--- config.mk ---
export PLATFORM = asap7
export DESIGN_NAME = fixedpt_iter_mult_radix
export DESIGN_NICKNAME = d
export VERILOG_FILES = /design/src/rtl/fixedpt_mult_pkg.sv /design/src/rtl/fixedpt_mult_digit_pp.sv /design/src/rtl/fixedpt_iter_mult_radix.sv
export SDC_FILE = /design/constraint.sdc
export NUM_CORES = 1
export LEC_CHECK = 0
export ABC_AREA = 1
export BUFFER_PORTS_ARGS = -buffer_cell BUFx2_ASAP7_75t_R
export CAP_MARGIN = 20
export CORE_MARGIN = 1.2
export CORE_UTILIZATION = 63
export CORNER = BC
export CTS_BUF_LIST = BUFx4_ASAP7_75t_R
export CTS_CLUSTER_SIZE = 30
export DETAILED_ROUTE_END_ITERATION = 16
export GPL_ROUTABILITY_DRIVEN = 0
export PLACE_DENSITY = 0.95
export SLEW_MARGIN = 20
export SYNTH_ARGS = -nofsm -noshare
export SYNTH_HDL_FRONTEND = slang
export SYNTH_SLANG_ARGS = --single-unit
--- constraint.sdc ---
# times in ps, capacitances in fF
create_clock -name clk -period 600 [get_ports clk]
set_input_delay 60 -clock clk [delete_from_list [all_inputs] [get_ports clk]]
set_output_delay 60 -clock clk [all_outputs]
set_load 1 [all_outputs]
--- src/rtl/fixedpt_mult_pkg.sv ---
// fixedpt_mult_pkg: shared state encoding and sizing helpers for the iterative fixed-point multiplier
package fixedpt_mult_pkg;
    typedef enum logic [1:0] {IDLE, CALC, DONE} state_t;

    function automatic int iter_count(input int n, input int k);
        return n / k;
    endfunction

    function automatic int cnt_width(input int n, input int k);
        return $clog2(n / k + 1);
    endfunction
endpackage

--- src/rtl/fixedpt_mult_digit_pp.sv ---
// fixedpt_mult_digit_pp: multiplicand times one k-bit digit; the last digit is taken as signed
module fixedpt_mult_digit_pp #(
    parameter int n = 32,
    parameter int k = 2
) (
    input  logic [2*n-1:0] i_mcand,
    input  logic [k-1:0]   i_digit,
    input  logic           i_last,
    output logic [2*n-1:0] o_pp
);
    logic [2*n-1:0] w_digit;

    // Only the final digit carries the sign of b, so its top bit weighs -2^(k-1).
    assign w_digit = (2*n)'($signed({i_last & i_digit[k-1], i_digit}));
    assign o_pp    = i_mcand * w_digit;
endmodule

--- src/rtl/fixedpt_iter_mult_radix.sv ---
// fixedpt_iter_mult_radix: c = (a*b) >>> d, k multiplier bits per cycle, val/rdy on both sides
// Define FIXEDPT_MULT_ROUND_EN for round-half-up instead of truncation toward -inf.
module fixedpt_iter_mult_radix
    import fixedpt_mult_pkg::*;
#(
    parameter int n = 32,
    parameter int d = 16,
    parameter int k = 2
) (
    input  logic           clk,
    input  logic           reset,
    input  logic           recv_val,
    output logic           recv_rdy,
    input  logic [2*n-1:0] recv_msg,
    output logic           send_val,
    input  logic           send_rdy,
    output logic [n-1:0]   send_msg
);
    localparam int ITER = iter_count(n, k);
    localparam int CW = cnt_width(n, k);
    localparam logic [CW-1:0] LAST = CW'(ITER - 1);

    state_t         r_state, w_next;
    logic [CW-1:0]  r_cnt;
    logic [2*n-1:0] r_mcand, r_acc, w_pp, w_acc_rnd;
    logic [n-1:0]   r_mplier, w_res;
    logic           w_last, w_accept;

    assign w_last   = r_cnt == LAST;
    assign w_accept = recv_val & recv_rdy;

    fixedpt_mult_digit_pp #(.n(n), .k(k)) u_pp (
        .i_mcand(r_mcand),
        .i_digit(r_mplier[k-1:0]),
        .i_last (w_last),
        .o_pp   (w_pp)
    );

    always_comb begin
        w_next   = r_state;
        recv_rdy = 1'b0;
        send_val = 1'b0;
        case (r_state)
            IDLE: begin
                recv_rdy = 1'b1;
                w_next   = recv_val ? CALC : IDLE;
            end
            CALC: w_next = w_last ? DONE : CALC;
            DONE: begin
                send_val = 1'b1;
                recv_rdy = send_rdy;
                w_next   = !send_rdy ? DONE : (recv_val ? CALC : IDLE);
            end
            default: w_next = IDLE;
        endcase
    end

`ifdef FIXEDPT_MULT_ROUND_EN
    generate
        if (d == 0) begin : g_rnd
            assign w_acc_rnd = r_acc;
        end else begin : g_rnd
            assign w_acc_rnd = r_acc + ((2*n)'(1) << (d - 1));
        end
    endgenerate
`else
    assign w_acc_rnd = r_acc;
`endif

    assign w_res    = n'($signed(w_acc_rnd) >>> d);
    assign send_msg = (r_state == DONE) ? w_res : '0;

    always_ff @(posedge clk) begin
        if (reset) begin
            r_state  <= IDLE;
            r_cnt    <= '0;
            r_acc    <= '0;
            r_mcand  <= '0;
            r_mplier <= '0;
        end else begin
            r_state <= w_next;
            if (w_accept) begin
                r_mcand  <= {{n{recv_msg[2*n-1]}}, recv_msg[2*n-1:n]};
                r_mplier <= recv_msg[n-1:0];
                r_acc    <= '0;
                r_cnt    <= '0;
            end else if (r_state == CALC) begin
                r_acc    <= r_acc + w_pp;
                r_mcand  <= r_mcand << k;
                r_mplier <= r_mplier >> k;
                r_cnt    <= r_cnt + CW'(1);
            end
        end
    end
endmodule

--- asap7_excerpts/config.mk ---
# Some lines of asap7/config.mk
# The design's config.mk overrides what is set with ?=.
export DONT_USE_CELLS          = *x1p*_ASAP7* *xp*_ASAP7*
export DONT_USE_CELLS          += SDF* ICG*
export IO_PLACER_H             ?= M4
export IO_PLACER_V             ?= M5
export PLACE_DENSITY ?= 0.60
export MIN_ROUTING_LAYER       ?= M2
export MIN_CLK_ROUTING_LAYER   ?= M4
export MAX_ROUTING_LAYER       ?= M7
--- asap7_excerpts/tech.lef ---
# Some lines of asap7/lef/asap7_tech_1x_201209.lef
LAYER M1
  TYPE ROUTING ;
  DIRECTION VERTICAL ;
  PITCH 0.036 ;
  WIDTH 0.018 ;
END M1
LAYER M2
  TYPE ROUTING ;
  DIRECTION HORIZONTAL ;
  WIDTH 0.018 ;
  PITCH 0.045 0.036 ;
END M2
LAYER M3
  TYPE ROUTING ;
  DIRECTION VERTICAL ;
  PITCH 0.036 ;
  WIDTH 0.018 ;
END M3
LAYER M4
  TYPE ROUTING ;
  DIRECTION HORIZONTAL ;
  PITCH 0.048 ;
  WIDTH 0.024 ;
END M4
LAYER M5
  TYPE ROUTING ;
  DIRECTION VERTICAL ;
  PITCH 0.048 ;
  WIDTH 0.024 ;
END M5
LAYER M6
  TYPE ROUTING ;
  DIRECTION HORIZONTAL ;
  PITCH 0.064 ;
  WIDTH 0.032 ;
END M6
LAYER M7
  TYPE ROUTING ;
  DIRECTION VERTICAL ;
  PITCH 0.064 ;
  WIDTH 0.032 ;
  TYPE ROUTING ;
  DIRECTION VERTICAL ;
END M7
# Some lines of asap7/lef/asap7sc7p5t_28_R_1x_220121a.lef
SITE asap7sc7p5t
  CLASS CORE ;
  SIZE 0.054 BY 0.270 ;
END asap7sc7p5t
--- asap7_excerpts/setRC.tcl ---
# Some lines of asap7/setRC.tcl
# Resistance in kohm and capacitance in fF, per um of wire. Final timing uses extracted values instead.
set_layer_rc -layer M2 -resistance 4.62311E-02 -capacitance 1.84542E-01
set_layer_rc -layer M3 -resistance 3.63251E-02 -capacitance 1.53955E-01
set_layer_rc -layer M4 -resistance 2.03083E-02 -capacitance 1.89434E-01
set_layer_rc -layer M5 -resistance 1.93005E-02 -capacitance 1.71593E-01
set_layer_rc -layer M6 -resistance 1.18619E-02 -capacitance 1.76146E-01
set_layer_rc -layer M7 -resistance 1.25311E-02 -capacitance 1.47030E-01
set_wire_rc -signal -resistance 3.23151E-02 -capacitance 1.73323E-01
set_wire_rc -clock -resistance 5.13971E-02 -capacitance 1.44549E-01
--- asap7_excerpts/cells.lib ---
/* An excerpt, not the whole library; the values are those that the flow read. It holds, for a
   selection of cell families, the type with the most instances after synthesis (run 1). It also
   covers part of the worst setup path after synthesis (run 1). Delay tables are given for some arcs
   of that path, cut to the rows and columns near its slews and loads. Of an arc's conditions, only
   those that set its delay on the path are kept. Further tables are examples, with their first few
   index points only. Units and nominal conditions, the same in each file, are given once.
   Everything else is left out. */
/* asap7/lib/NLDM/asap7sc7p5t_INVBUF_RVT_FF_nldm_220122.lib.gz */
library (asap7sc7p5t_INVBUF_RVT_FF_nldm_211120) {
  delay_model : table_lookup;
  capacitive_load_unit (1,ff);
  leakage_power_unit : "1pW";
  time_unit : "1ps";
  voltage_unit : "1V";
  nom_temperature : 0;
  nom_voltage : 0.77;
  operating_conditions (PVT_0P77V_0C) {
    process : 1;
    temperature : 0;
    voltage : 0.77;
  }
  lu_table_template (delay_template_7x7_x1) {
    variable_1 : input_net_transition;
    variable_2 : total_output_net_capacitance;
  }
  cell (INVx1_ASAP7_75t_R) {
    area : 0.04374;
    leakage_power () {
      value : 32.6162;
    }
    pin (Y) {
      direction : output;
      function : "!A";
    }
    pin (A) {
      direction : input;
      capacitance : 0.683716;
      rise_capacitance : 0.683678;
      fall_capacitance : 0.683716;
    }
  }
  cell (INVx2_ASAP7_75t_R) {
    area : 0.05832;
    pin (Y) {
      direction : output;
      function : "!A";
      timing () {
        related_pin : "A";
        timing_sense : negative_unate;
        timing_type : combinational;
        cell_fall (delay_template_7x7_x1) {
          index_1 ("20, 40, 80");
          index_2 ("1.44, 2.88");
          values ( \
            "7.02784, 9.84565", \
            "8.81972, 12.6278", \
            "10.8972, 15.9492" \
          );
        }
      }
    }
    pin (A) {
      direction : input;
      capacitance : 1.32045;
      rise_capacitance : 1.31949;
      fall_capacitance : 1.32045;
    }
  }
}
/* asap7/lib/NLDM/asap7sc7p5t_SIMPLE_RVT_FF_nldm_211120.lib.gz */
library (asap7sc7p5t_SIMPLE_RVT_FF_nldm_250407) {
  lu_table_template (delay_template_7x7) {
    variable_1 : input_net_transition;
    variable_2 : total_output_net_capacitance;
  }
  power_lut_template (power_template_7x7) {
    variable_1 : input_transition_time;
    variable_2 : total_output_net_capacitance;
  }
  cell (AND2x2_ASAP7_75t_R) {
    area : 0.08748;
    cell_leakage_power : 91.3895;
    leakage_power () {
      value : 91.3895;
    }
    pin (Y) {
      direction : output;
      function : "(A * B)";
      internal_power () {
        related_pin : "B";
        rise_power (power_template_7x7) {
          index_1 ("5, 10");
          index_2 ("1.44, 2.88, 5.76");
          values ( \
            "0.577474, 0.596758, 0.615319", \
            "0.568742, 0.585598, 0.606037" \
          );
        }
      }
    }
    pin (A) {
      direction : input;
      capacitance : 0.565527;
      rise_capacitance : 0.565527;
      fall_capacitance : 0.554236;
    }
    pin (B) {
      direction : input;
      capacitance : 0.577011;
      rise_capacitance : 0.576139;
      fall_capacitance : 0.577011;
    }
  }
  cell (FAx1_ASAP7_75t_R) {
    area : 0.20412;
    pin (CON) {
      direction : output;
      function : "(!A * !B) + (!A * !CI) + (!B * !CI)";
      timing () {
        related_pin : "A";
        timing_sense : negative_unate;
        timing_type : combinational;
        when : "(B * !CI)";
        cell_rise (delay_template_7x7) {
          index_1 ("10, 20, 40");
          index_2 ("1.44, 2.88, 5.76");
          values ( \
            "19.193, 26.6919, 41.5799", \
            "21.6702, 29.188, 44.1122", \
            "25.9933, 33.9715, 48.9465" \
          );
        }
      }
    }
    pin (SN) {
      direction : output;
      function : "(A * B * !CI) + (A * !B * CI) + (!A * B * CI) + (!A * !B * !CI)";
    }
    pin (A) {
      direction : input;
      capacitance : 2.04328;
      rise_capacitance : 2.04328;
      fall_capacitance : 2.0414;
    }
    pin (B) {
      direction : input;
      capacitance : 2.24198;
      rise_capacitance : 2.23871;
      fall_capacitance : 2.24198;
    }
    pin (CI) {
      direction : input;
      capacitance : 1.65129;
      rise_capacitance : 1.64904;
      fall_capacitance : 1.65129;
    }
  }
  cell (NAND2x1_ASAP7_75t_R) {
    area : 0.08748;
    cell_leakage_power : 73.0228;
    leakage_power () {
      value : 73.0228;
    }
    pin (Y) {
      direction : output;
      function : "(!A) + (!B)";
      timing () {
        related_pin : "B";
        timing_sense : negative_unate;
        timing_type : combinational;
        cell_rise (delay_template_7x7) {
          index_1 ("5, 10, 20");
          index_2 ("0.72, 1.44");
          values ( \
            "6.22961, 8.31209", \
            "7.80387, 9.91639", \
            "10.0462, 12.84" \
          );
        }
      }
      internal_power () {
        related_pin : "B";
        rise_power (power_template_7x7) {
          index_1 ("5, 10");
          index_2 ("0.72, 1.44");
          values ( \
            "0.258992, 0.283162", \
            "0.236216, 0.257186" \
          );
        }
      }
    }
    pin (A) {
      direction : input;
      capacitance : 1.07898;
      rise_capacitance : 1.07898;
      fall_capacitance : 1.04531;
    }
    pin (B) {
      direction : input;
      capacitance : 1.08055;
      rise_capacitance : 1.07894;
      fall_capacitance : 1.08055;
    }
  }
  cell (OR5x1_ASAP7_75t_R) {
    area : 0.11664;
    pin (Y) {
      direction : output;
      function : "(A) + (B) + (C) + (D) + (E)";
      timing () {
        related_pin : "E";
        timing_sense : positive_unate;
        timing_type : combinational;
        cell_fall (delay_template_7x7) {
          index_1 ("20, 40");
          index_2 ("1.44, 2.88, 5.76");
          values ( \
            "36.968, 42.1233, 50.6051", \
            "39.3605, 44.5211, 53.0345" \
          );
        }
      }
    }
    pin (A) {
      direction : input;
      capacitance : 0.56734;
      rise_capacitance : 0.56734;
      fall_capacitance : 0.565436;
    }
    pin (B) {
      direction : input;
      capacitance : 0.522478;
      rise_capacitance : 0.511084;
      fall_capacitance : 0.522478;
    }
    pin (C) {
      direction : input;
      capacitance : 0.520474;
      rise_capacitance : 0.508527;
      fall_capacitance : 0.520474;
    }
    pin (D) {
      direction : input;
      capacitance : 0.52088;
      rise_capacitance : 0.508005;
      fall_capacitance : 0.52088;
    }
    pin (E) {
      direction : input;
      capacitance : 0.561649;
      rise_capacitance : 0.547954;
      fall_capacitance : 0.561649;
    }
  }
}
Word level (Yosys, flattened, before mapping)
Cells that the tools add are included.

Register bits after elaboration: 167. Latch bits: 0. Memories kept: 0. Output and inout port bits: 34. Bits of input ports: 68. Word-level logic and storage cells: 27. Bits in writable memories: 0. Bits in read-only memories: 0.

Bitwise logic cells: 2. $add $sub $neg: 2. Shifts and indexed selects: 0. Multiplexer cells: 11. Eq/ne operators: 3. Reduce and logical (&&, ||, !) cells: 3. Divide/modulo/power cells: 0. $lt $le $gt $ge: 0. $mul: 1.

Operator list (number): 64-bit two-way mux (2); 32-bit two-way mux (3); 64-bit adder (1); 64-bit by 3-bit multiplier with 64-bit output (1); 2-bit case mux with 3 select lines (1); 5-bit by 1-bit adder with 5-bit output, second input constant (1); 5-bit by 4-bit == test with 1-bit output, second input constant (1); 2-bit two-way mux (2); 1-bit bitwise AND (2); 2-bit by 1-bit == test with 1-bit output, second input constant (1); 2-bit == test, second input constant (1); 2-bit zero test (1); 1-bit two-way mux (2); 1-bit case mux with 2 select lines (1); 2-bit nonzero test (1); 2-bit OR reduction (1).

Depth between registers and ports, before layout
Gate-level depths: netlist (run 1).

Word-level depth: 4. Mapped depth: 25. Gate-level depth less buffers: 23.

Modules after synthesis
From an unflattened synthesis (run 1), not the netlist that was laid out.

Cells, all modules: 4132. Area total of the unflattened synthesis: 437.458 µm².

By module, submodules not included: fixedpt_mult_digit_pp (seq. area each 0.000 µm², cells an instance 2725, instances 1, area each 272.952 µm²); fixedpt_iter_mult_radix (seq. area each 44.032 µm², cells an instance 1407, instances 1, area each 164.506 µm²).

Least setup slack after synthesis (run 1)
No wires, ideal clock.

Path type: reg2reg. From: register r_cnt[3]. To: register r_acc[34]. Buffers on the path: 1. Stages on the path, launching flop included: 24. Period minus slack after synthesis: 505.0 ps. Arrival: 490.3 ps. Path slack: 95.0 ps. Library setup time: 14.7 ps. Required time: 585.3 ps. Cell sequence: DFFHQNx1 OR5x1 NOR2x1 BUFx3 NAND2x1 XNOR2x2 XNOR2x2 FAx1 INVx1 FAx1 NAND3x1 INVx1 FAx1 INVx1 NAND2x1 OAI21x1 NAND2x1 NAND2x1 AOI21x1 INVx2 NAND2x1 NAND2x1 XOR2x1 AOI21x1.

Longest elaborated chain between the ends: 4.

RTL lines: start, declared (line fixedpt_iter_mult_radix.sv:24) `logic [CW-1:0] r_cnt;`; start signal, assigned (line fixedpt_iter_mult_radix.sv:91) `r_cnt <= r_cnt + CW'(1);`; 5-bit by 4-bit == test with 1-bit output (line fixedpt_iter_mult_radix.sv:29) `assign w_last = r_cnt == LAST;`; 1-bit bitwise AND (line fixedpt_mult_digit_pp.sv:14) `assign w_digit = (2*n)'($signed({i_last & i_digit[k-1], i_digit}));`; 64-bit by 3-bit multiplier with 64-bit output (line fixedpt_mult_digit_pp.sv:15) `assign o_pp = i_mcand * w_digit;`; 64-bit adder (line fixedpt_iter_mult_radix.sv:88) `r_acc <= r_acc + w_pp;`; end signal, assigned (line fixedpt_iter_mult_radix.sv:88); end, declared (line fixedpt_iter_mult_radix.sv:25) `logic [2*n-1:0] r_mcand, r_acc, w_pp, w_acc_rnd;`.

No other way between the ends. A chain may end at the register's enable or synchronous reset.

Worst setup path after layout (run 1)
From: register r_cnt[3]. To: register r_acc[44].

Same word-level chain as after synthesis.

Use of the excerpt's cells after synthesis (run 1)
Cells by type: NAND2x1 (number 212, total area 18.546 µm²); INVx1 (number 211, total area 9.229 µm²); AND2x2 (number 148, total area 12.947 µm²); FAx1 (number 47, total area 9.594 µm²); INVx2 (number 19, total area 1.108 µm²); OR5x1 (number 1, total area 0.117 µm²); types not in the excerpt (33) (number 1155, total area 157.027 µm²); all cells (number 1793, total area 208.567 µm²).

Slew, load and delay along the worst setup path after synthesis (run 1)
No wires, ideal clock.

Path type: reg2reg. Launch clock arrival: 0.0 ps.

Arc by arc: DFFHQNx1 (pins CLK to QN, edges rise to fall, input transition 0.0 ps, load 2.70 fF, arc delay 39.3 ps); OR5x1 (pins E to Y, edges fall to fall, input transition 23.8 ps, load 2.98 fF, arc delay 42.9 ps); NOR2x1 (pins B to Y, edges fall to rise, input transition 23.1 ps, load 2.86 fF, arc delay 17.0 ps); BUFx3 (pins A to Y, edges rise to rise, input transition 23.1 ps, load 9.25 fF, arc delay 24.2 ps); NAND2x1 (pins B to Y, edges rise to fall, input transition 21.7 ps, load 1.57 fF, arc delay 10.5 ps); XNOR2x2 (pins B to Y, edges fall to rise, input transition 13.7 ps, load 2.09 fF, arc delay 23.7 ps); XNOR2x2 (pins B to Y, edges rise to fall, input transition 10.9 ps, load 1.65 fF, arc delay 26.3 ps); FAx1 (pins CI to CON, edges fall to rise, input transition 9.2 ps, load 1.66 fF, arc delay 19.7 ps); FAx1 (pins CON to SN, edges rise to fall, input transition 35.9 ps, load 0.68 fF, arc delay 13.1 ps); INVx1 (pins A to Y, edges fall to rise, input transition 21.7 ps, load 1.65 fF, arc delay 12.5 ps); FAx1 (pins CI to SN, edges rise to fall, input transition 15.4 ps, load 3.76 fF, arc delay 67.5 ps); NAND3x1 (pins B to Y, edges fall to rise, input transition 57.8 ps, load 1.76 fF, arc delay 26.2 ps); INVx1 (pins A to Y, edges rise to fall, input transition 28.0 ps, load 2.04 fF, arc delay 13.3 ps); FAx1 (pins A to CON, edges fall to rise, input transition 16.4 ps, load 3.07 fF, arc delay 29.3 ps); INVx1 (pins A to Y, edges rise to fall, input transition 56.1 ps, load 1.05 fF, arc delay 12.1 ps); NAND2x1 (pins A to Y, edges fall to rise, input transition 16.0 ps, load 1.08 fF, arc delay 12.2 ps); OAI21x1 (pins A2 to Y, edges rise to fall, input transition 13.6 ps, load 2.65 fF, arc delay 11.7 ps); NAND2x1 (pins B to Y, edges fall to rise, input transition 17.2 ps, load 1.08 fF, arc delay 10.7 ps); NAND2x1 (pins B to Y, edges rise to fall, input transition 13.6 ps, load 2.01 fF, arc delay 10.1 ps); AOI21x1 (pins A2 to Y, edges fall to rise, input transition 13.5 ps, load 3.41 fF, arc delay 16.5 ps); INVx2 (pins A to Y, edges rise to fall, input transition 25.5 ps, load 1.08 fF, arc delay 6.7 ps); NAND2x1 (pins B to Y, edges fall to rise, input transition 8.1 ps, load 1.08 fF, arc delay 8.3 ps); NAND2x1 (pins A to Y, edges rise to fall, input transition 12.9 ps, load 1.69 fF, arc delay 9.1 ps); XOR2x1 (pins A to Y, edges fall to fall, input transition 11.1 ps, load 1.09 fF, arc delay 18.2 ps); AOI21x1 (pins A2 to Y, edges fall to rise, input transition 13.5 ps, load 0.62 fF, arc delay 9.1 ps).

Arrival: 490.3 ps. Required time: 585.3 ps. Path slack: 95.0 ps.

==> flow_summary.ini, run 1 <==
[status]
run_status = completed

[synthesis]
yosysTopAreaCell = DFFHQNx1
synth_area_leaders = DFFHQNx1, NAND2x1, XOR2x2
syn_nets = 1908
synth_area_um2 = 209
yosys_warnings = 1
synth_compound_area_share_pct = 25.5
synth_comb_area_leader = simple AND/OR/NAND/NOR gates
yosysSeqAreaShare_pct = 18.9
synth_top_area_share_pct = 18.9
synthAdderAreaFrac_pct = 4.66
syn-mean-instance-area_um2 = 0.116
yosys.cell_types.count = 39
async_reset_ff_share_pct = 0
synth-seq-cells = 135
synthCells = 1793
synthXorXnorAreaFrac_pct = 16.2
synthSimpleGateAreaFrac_pct = 27.0
ys.flop_type = DFFHQNx1

[critical_path]
start_kind = register
critPathKind = reg2reg
worstPathArrival_ps = 567
r2r-start = r_cnt[3]
r2r_slack_ps = 82
crit-reg2reg-capture = r_acc[44]
crit_fanout = 47
critPathRequiredTime_ps = 650
r2r_cells = 19
critPathCaptureType = register

[clock_tree]
cts_setup_buffers = 0
post_cts_resized = 0
clock_path_buffers = 2
cts_root_buf = BUFx4
cts.clk_slew.worst_paths_ps = 22
cts_sinks = 135
holdBufCountCts = 0
cts_tree = done
clkLatencyLatePin_ps = 60
htreeDepth = 4
cts_made_buffers = 17

[placement]
port_buffers = 101
placed_area_um2 = 216
hpwl_um = 3290

[finish]
drive_gt1_share_pct = 36.1
fin_util_pct = 68.2
layout_common_cells = NAND2x1, INVx1, AND2x2, AO21x1, DFFHQNx1
insertedDiodeCount = 0
syn_to_final_growth_pct = 5.72
final_common_cell = NAND2x1
final_area_um2 = 220
finalNetCount = 1965

[floorplanning]
die_w_um = 20.6
die_y_um = 20.6
start_util_pct = 64.5
fp.dieArea_um2 = 424
core_um2 = 323
io_pins = 102
fp-row-count = 66

[timing]
fin_crit_sh_pct = 86.3
min_period_ps = 518
finalMaxSlewViolations = 0
rsz0062_at_grt = no
max_slew.worst_pin.slew_ps = 237
fmax_ghz = 1.93
skew_ps = 5.47
setup_viol = 0
timing.slew.headroom_pct = 25.9
totalNegativeSetupSlack_ps = 0
finalHoldViolCount = 0

[global_routing]
use_m4_pct = 2.76
grt_overflow_total = 0
grt_use_total_pct = 12.0
grt_max_degree = 70
grt_first_pass_wirelength_um = 6880
grt_most_used_layer = M3
grt_use_m2_pct = 25.9
grtUsagem3_pct = 26.7
grt_pass1_vias = 14624

[worst_hold_path]
hold_depth = 2
hold_start = reset
hold_class = in2reg
min_to = r_mcand[38]

[detailed_routing]
routed_via_density = 7.66
vias = 15285
wl_per_cell_um = 2.12
ant_nets = 0
totalWireLength_um = 4230
drt_pass1_iterations = 4
post-route-drc-count = 0
drt_iter0_drc = 394

[power]
power.leakage_uw = 0.154
powerDensity_nw_per_um2 = 4570
ir_drop_v = 0.00195

[flow_run]
maxCapViolCount = 0
==> worst max-delay path by stage <==
| stage | start | cells past startpoint | end | slack (ps) |
|---|---|---|---|---|
| after floorplan | r_cnt[3] | 23 | r_acc[34] | 95 |
| after global placement | r_cnt[3] | 22 | r_acc[34] | 100 |
| after global routing | r_cnt[3] | 22 | r_acc[34] | 61 |
| after detailed placement | r_cnt[3] | 22 | r_acc[34] | 91 |
| final | r_cnt[3] | 19 | r_acc[44] | 82 |
| after CTS | r_cnt[3] | 22 | r_acc[34] | 83 |
==> cells in the mapped netlist (all sizes together) (2+ instances only) <==
| cell type | count |
|---|---|
| AO221 | 2 |
| OA21 | 103 |
| AO32 | 69 |
| INV | 231 |
| NAND3 | 6 |
| NOR3 | 3 |
| AO21 | 138 |
| OR2 | 8 |
| BUF | 77 |
| NOR2 | 136 |
| OR4 | 2 |
| XNOR2 | 67 |
| DFFHQN | 135 |
| AOI221 | 2 |
| OAI21 | 77 |
| AND3 | 42 |
| OA211 | 10 |
| AOI21 | 96 |
| NAND2 | 239 |
| FA | 47 |
| AND2 | 157 |
| XOR2 | 140 |
==> power by group <==
part,total [µW],internal (µW),leakage [µW],switching (µW)
registers,412,380,0.0221,32.0
logic,342,153,0.129,189
clock network,255,89.4,0.00261,166
total,1010,622,0.154,387
==> area by class of cell <==
type,instances,area [µm²]
multi-input combinational,1350,153
sequential,135,39.4
fill,1516,103
clock inverter,15,3.08
inverter,231,10.4
timing repair buffer,115,8.94
tap,132,3.85
clock buffer,17,1.74
==> state kept, by name, summed over array words and instances (netlist names) <==
register / count
r_mplier: 32
r_acc: 48
r_mcand: 48
r_state: 2
r_cnt: 5
==> per-layer routing <==
metal / part of all wire [%] / vias to the layer above / wire length, µm
M3: 53 / 1078 / 2260
M2: 33 / 8333 / 1410
M1: - / 5765 / -
M6: 0 / 0 / 0
M7: 0 / - / 0
M4: 11 / 109 / 472
M5: 2.3 / 0 / 96
==> critical path, cell delays in order, from the launching register on <==
cell and delay (ps):
DFFHQNx1 47, OR5x1 44, NOR2x1 17, BUFx6f 30, NAND2x1 19, XOR2x2 28, NAND2x1 9, OA21x2 20
FAx1 68, XOR2x1 35, AO21x1 24, NAND2x2 16, OR2x2 25, NOR2x1 17, NAND2x1 16, NOR2x1 13
OAI21x1 9, NAND2x1 12, OR2x2 20, AOI21x1 8
==> through the flow <==
step	power (µW)	hold WS, ps	std cells	worst slack [ps]
global route	1030	10.1	1995	61.3
finish	1010	12.3	1995	82.1
floorplan	727	41.4	1793	95.0
CTS	1010	10.3	1995	83.4
global placement	757	42.6	1961	99.6
detailed placement	763	44.5	1963	91.0
==> cell families after synthesis <==
family          after synthesis
xor+xnor                    207
buf+inv                     308
compound gates              500
simple gates                595
flops                       135
fa+ha+maj                    48
No activity file was read; power rests on OpenSTA's default activity.
==> run 2: changes to the inputs <==
--- a/config.mk
+++ b/config.mk
@@ -8,8 +8,9 @@
 export ABC_AREA = 1
 export BUFFER_PORTS_ARGS = -buffer_cell BUFx2_ASAP7_75t_R
 export CAP_MARGIN = 20
+export CORE_ASPECT_RATIO = 0.75
 export CORE_MARGIN = 1.2
-export CORE_UTILIZATION = 63
+export CORE_UTILIZATION = 65
 export CORNER = BC
 export CTS_BUF_LIST = BUFx4_ASAP7_75t_R
 export CTS_CLUSTER_SIZE = 30
@@ -19,4 +20,6 @@
 export SLEW_MARGIN = 20
 export SYNTH_ARGS = -nofsm -noshare
 export SYNTH_HDL_FRONTEND = slang
+export SYNTH_HIERARCHICAL = 1
+export SYNTH_MINIMUM_KEEP_SIZE = 0
 export SYNTH_SLANG_ARGS = --single-unit
==> flow_summary.ini, run 2 <==
[finish]
syn_to_final_growth_pct = 5.62
finalNetCount = 3457
drive_gt1_share_pct = 22.0
final_area_um2 = 372
reg_top3 = r_acc (48), r_mcand (48), r_mplier (32)
layout_common_cells = OAI21x1, AOI21x1, INVx1, NAND2x1, NOR2x1
n_fill_cell = 2047
final_common_cell = OAI21x1
insertedDiodeCount = 0

[timing]
finalMaxSlewViolations = 0
skew_ps = 9.15
totalNegativeSetupSlack_ps = 0
timing.slew.headroom_pct = 32.4
finalHoldViolCount = 0
min_period_ps = 593
worst_slack_ps = 6.68
fin_crit_sh_pct = 98.9
fmax_ghz = 1.69
rsz0062_at_grt = yes
setup_viol = 0
holdWs_ps = 19.2
max_slew.worst_pin.slew_ps = 216

[placement]
dp_slack_ps = 2.77
hpwl_um = 6440
port_buffers = 101
placed_area_um2 = 356

[synthesis]
synth_area_um2 = 352
yosys_warnings = 33
synthCells = 3287
syn-mean-instance-area_um2 = 0.107
syn_nets = 3360

[critical_path]
critPathKind = reg2reg
cp_num_buf_inv = 9
critPathCaptureType = register
crit_fanout = 10
cp_common_cell = NAND2x1
crit_path_top_delay_cell = DFFHQNx1
critPathRequiredTime_ps = 651
start_kind = register
cp_top_family = simple AND/OR/NAND/NOR gates
worstPathArrival_ps = 644
cpPeakStageDelay_ps = 42

[power]
finalPower_uw = 1100
ir_drop_v = 0.00221
power.leakage_uw = 0.258
powerDensity_nw_per_um2 = 2960

[clock_tree]
cts_root_buf = BUFx4
cts_tree = done
cts_made_buffers = 17
clock_path_buffers = 2
cts.clk_slew.worst_paths_ps = 26
cts_sinks = 135
holdBufCountCts = 0
clkLatencyLatePin_ps = 67
htreeDepth = 4

[detailed_routing]
vias = 30054
post-route-drc-count = 0
drt_pass1_iterations = 6
wl_per_cell_um = 2.49
ant_nets = 0
routed_via_density = 8.39
totalWireLength_um = 8930
drt_iter0_drc = 572

[status]
run_status = completed

[floorplanning]
fp-row-count = 74
fp.dieArea_um2 = 661
core_um2 = 536
die_y_um = 22.6
die_w_um = 29.3
io_pins = 102
start_util_pct = 65.7

[global_routing]
grt_first_pass_wirelength_um = 12700
grt_use_total_pct = 14.3
grt_max_degree = 74
grt_overflow_total = 0
grt_pass1_vias = 25692

[flow_run]
maxCapViolCount = 0

[worst_hold_path]
hold_class = in2reg
[run 2: repair_timing]
item,CTS,global route
resized for setup,1,39
endpoints found under the hold margin,0,0
gates cloned,0,0
endpoints found under the setup margin,8,27
pin swaps,2,53
setup buffers,3,84
[run 2: worst reg2reg max path: cells and delay by family, from the launching register on]
kind / cells / stage delay [ps]
flops: 1 / 42
buf+inv: 9 / 128
simple gates: 13 / 238
fa+ha+maj: 1 / 34
compound gates: 6 / 82
xor+xnor: 2 / 54
[run 2: stage by stage]
| stage | utilization, % | std cells |
|---|---|---|
| after global routing | 69.4 | 3583 |
| final | 69.4 | 3583 |
| after floorplan | - | 3287 |
| after detailed placement | 66.5 | 3464 |
| after CTS | 67.7 | 3499 |
| after global placement | 66.5 | 3464 |
[run 2: report_power, final]
part	total [µW]	leakage [µW]	internal, µW	switching, µW
registers	392	0.0220	377	14.6
clock network	302	0.00322	101	200
logic	407	0.233	149	258
[run 2: path summary, 6_finish.rpt]
path                startpoint      endpoint  slack, ps  cells after the start
hold / removal    recv_msg[31]  r_mplier[31]         19                      3
setup / recovery      r_cnt[4]     r_acc[38]          7                     31
hold reg to reg       r_cnt[4]      r_cnt[4]         48                      2
setup reg to reg      r_cnt[4]     r_acc[38]          7                     31
[run 2: area by class of cell]
cell class | count | area, µm² | share of cell area, %
Inverter | 529 | 24.0 | 6.44
Multi-Input combinational cell | 2472 | 278 | 74.6
Clock buffer | 17 | 1.74 | 0.466
Tap cell | 186 | 5.42 | 1.46
Timing Repair Buffer | 229 | 19.8 | 5.32
Clock inverter | 15 | 4.33 | 1.16
Sequential cell | 135 | 39.4 | 10.6
[run 2: metal layers]
metal / wire [µm] / track usage, %
M5: 237 / 2.20
M3: 4470 / 28.2
M4: 1450 / 4.52
M7: 0 / 0
M2: 2770 / 34.7
M6: 3 / 0
==> run 3: changes to the inputs <==
--- a/config.mk
+++ b/config.mk
@@ -10,13 +10,14 @@
 export CAP_MARGIN = 20
 export CORE_ASPECT_RATIO = 0.75
 export CORE_MARGIN = 1.2
-export CORE_UTILIZATION = 65
+export CORE_UTILIZATION = 62
 export CORNER = BC
 export CTS_BUF_LIST = BUFx4_ASAP7_75t_R
 export CTS_CLUSTER_SIZE = 30
 export DETAILED_ROUTE_END_ITERATION = 16
 export GPL_ROUTABILITY_DRIVEN = 0
-export PLACE_DENSITY = 0.95
+export PLACE_DENSITY = 0.93
+export REMOVE_ABC_BUFFERS = 1
 export SLEW_MARGIN = 20
 export SYNTH_ARGS = -nofsm -noshare
 export SYNTH_HDL_FRONTEND = slang
==> flow_summary.ini, run 3 (synthesized netlist as in run 2, its figures left out) <==
[status]
run_status = completed

[critical_path]
critPathRequiredTime_ps = 652
worstPathArrival_ps = 644
crit_path_top_delay_cell = DFFHQNx1
cpPeakStageDelay_ps = 47
critPathCaptureType = register
crit_fanout = 17
cp_common_cell = OAI21x1
start_kind = register
critPathKind = reg2reg

[clock_tree]
cts_made_buffers = 17
clkLatencyLatePin_ps = 65
clock_path_buffers = 2
holdBufCountCts = 0
htreeDepth = 4
cts_root_buf = BUFx4
cts.clk_slew.worst_paths_ps = 23
cts_tree = done
cts_sinks = 135

[floorplanning]
core_um2 = 557
io_pins = 102
die_y_um = 23.0
die_w_um = 29.9
fp-row-count = 75
start_util_pct = 63.3
fp.dieArea_um2 = 690

[timing]
fmax_ghz = 1.69
fin_crit_sh_pct = 98.7
skew_ps = 6.76
finalMaxSlewViolations = 0
holdWs_ps = 21.9
max_slew.worst_pin.slew_ps = 232
setup_viol = 0
timing.slew.headroom_pct = 27.6
finalHoldViolCount = 0
min_period_ps = 592

[finish]
insertedDiodeCount = 0
layout_common_cells = OAI21x1, AOI21x1, INVx1, NAND2x1, NOR2x1
stdcell_count = 3554
drive_gt1_share_pct = 21.2
syn_to_final_growth_pct = 4.58
finalNetCount = 3426
final_common_cell = OAI21x1
reg_top3 = r_acc (48), r_mcand (48), r_mplier (32)

[detailed_routing]
wl_per_cell_um = 2.17
post-route-drc-count = 0
ant_nets = 0
routed_via_density = 7.98
drt_iter0_drc = 546
totalWireLength_um = 7710
vias = 28356
drt_pass1_iterations = 4

[placement]
hpwl_um = 6260
dp_cells = 3465
port_buffers = 101

[power]
power.leakage_uw = 0.254
swShare_pct = 41.6
powerDensity_nw_per_um2 = 2860
comb_power_share_pct = 37.9
p_clk_share_pct = 25.0
p_int_uw = 615
ir_drop_v = 0.00181
p_switching_uw = 439
seqPwrFrac_pct = 37.1

[global_routing]
grt_pass1_vias = 25120
grt_overflow_total = 0
grt_use_total_pct = 13.1
grt_first_pass_wirelength_um = 12100
grt_max_degree = 68

[worst_hold_path]
hold_class = in2reg

[flow_run]
maxCapViolCount = 0
## run 3: worst max-delay path, delay by kind of cell (launching register included)
family | cells | cell delay [ps]
xor+xnor | 2 | 60
simple gates | 12 | 178
compound gates | 9 | 131
flops | 1 | 47
buf+inv | 7 | 134
## run 3: metal layers
| metal | wire length [µm] | vias up | global-route usage (%) |
|---|---|---|---|
| M1 | - | 10957 | - |
| M2 | 2720 | 15226 | 32.5 |
| M3 | 3690 | 2035 | 25.1 |
| M4 | 1170 | 132 | 4.17 |
| M5 | 126 | 6 | 1.76 |
| M6 | 3 | 0 | 0 |
| M7 | 0 | - | 0 |
## run 3: final timing paths
check                                   from            to  slack, ps  cells past startpoint
worst max-delay path                r_cnt[4]     r_acc[46]          8                     30
worst max register to register      r_cnt[4]     r_acc[46]          8                     30
worst min register to register      r_cnt[4]      r_cnt[4]         40                      1
worst min-delay path            recv_msg[31]  r_mplier[31]         22                      3
## run 3: power groups by stage
stage	Sequential (µW)	Combinational [µW]	Clock, µW
floorplan	405	334	0
global placement	404	384	0
detailed placement	404	389	0
CTS	391	390	264
global route	392	415	276
finish	391	400	264
## run 3: through the flow
step	area (µm²)	power [µW]	setup TNS [ps]	worst slack [ps]	util [%]
final	369	1050	0	7.98	66.2
after global routing	369	1080	-16.9	-6.09	66.2
after CTS	361	1040	0	1.44	64.9
after detailed placement	356	793	0	8.73	64.0
after global placement	356	788	0	18.6	64.0
after floorplan	339	739	-17729	-447	-
## run 3: layout make-up
| type | count | area [µm²] |
|---|---|---|
| clock inverter | 15 | 3.11 |
| clock buffer | 17 | 1.74 |
| fill | 2457 | 188 |
| tap | 188 | 5.48 |
| inverter | 529 | 23.9 |
| sequential | 135 | 39.4 |
| multi-input combinational | 2472 | 278 |
| timing repair buffer | 198 | 17.3 |
## run 3: repair_timing
| item | in CTS | in global routing |
|---|---|---|
| gates resized for setup | 0 | 44 |
| endpoints found under the setup margin | 0 | 27 |
| setup buffers | 0 | 56 |
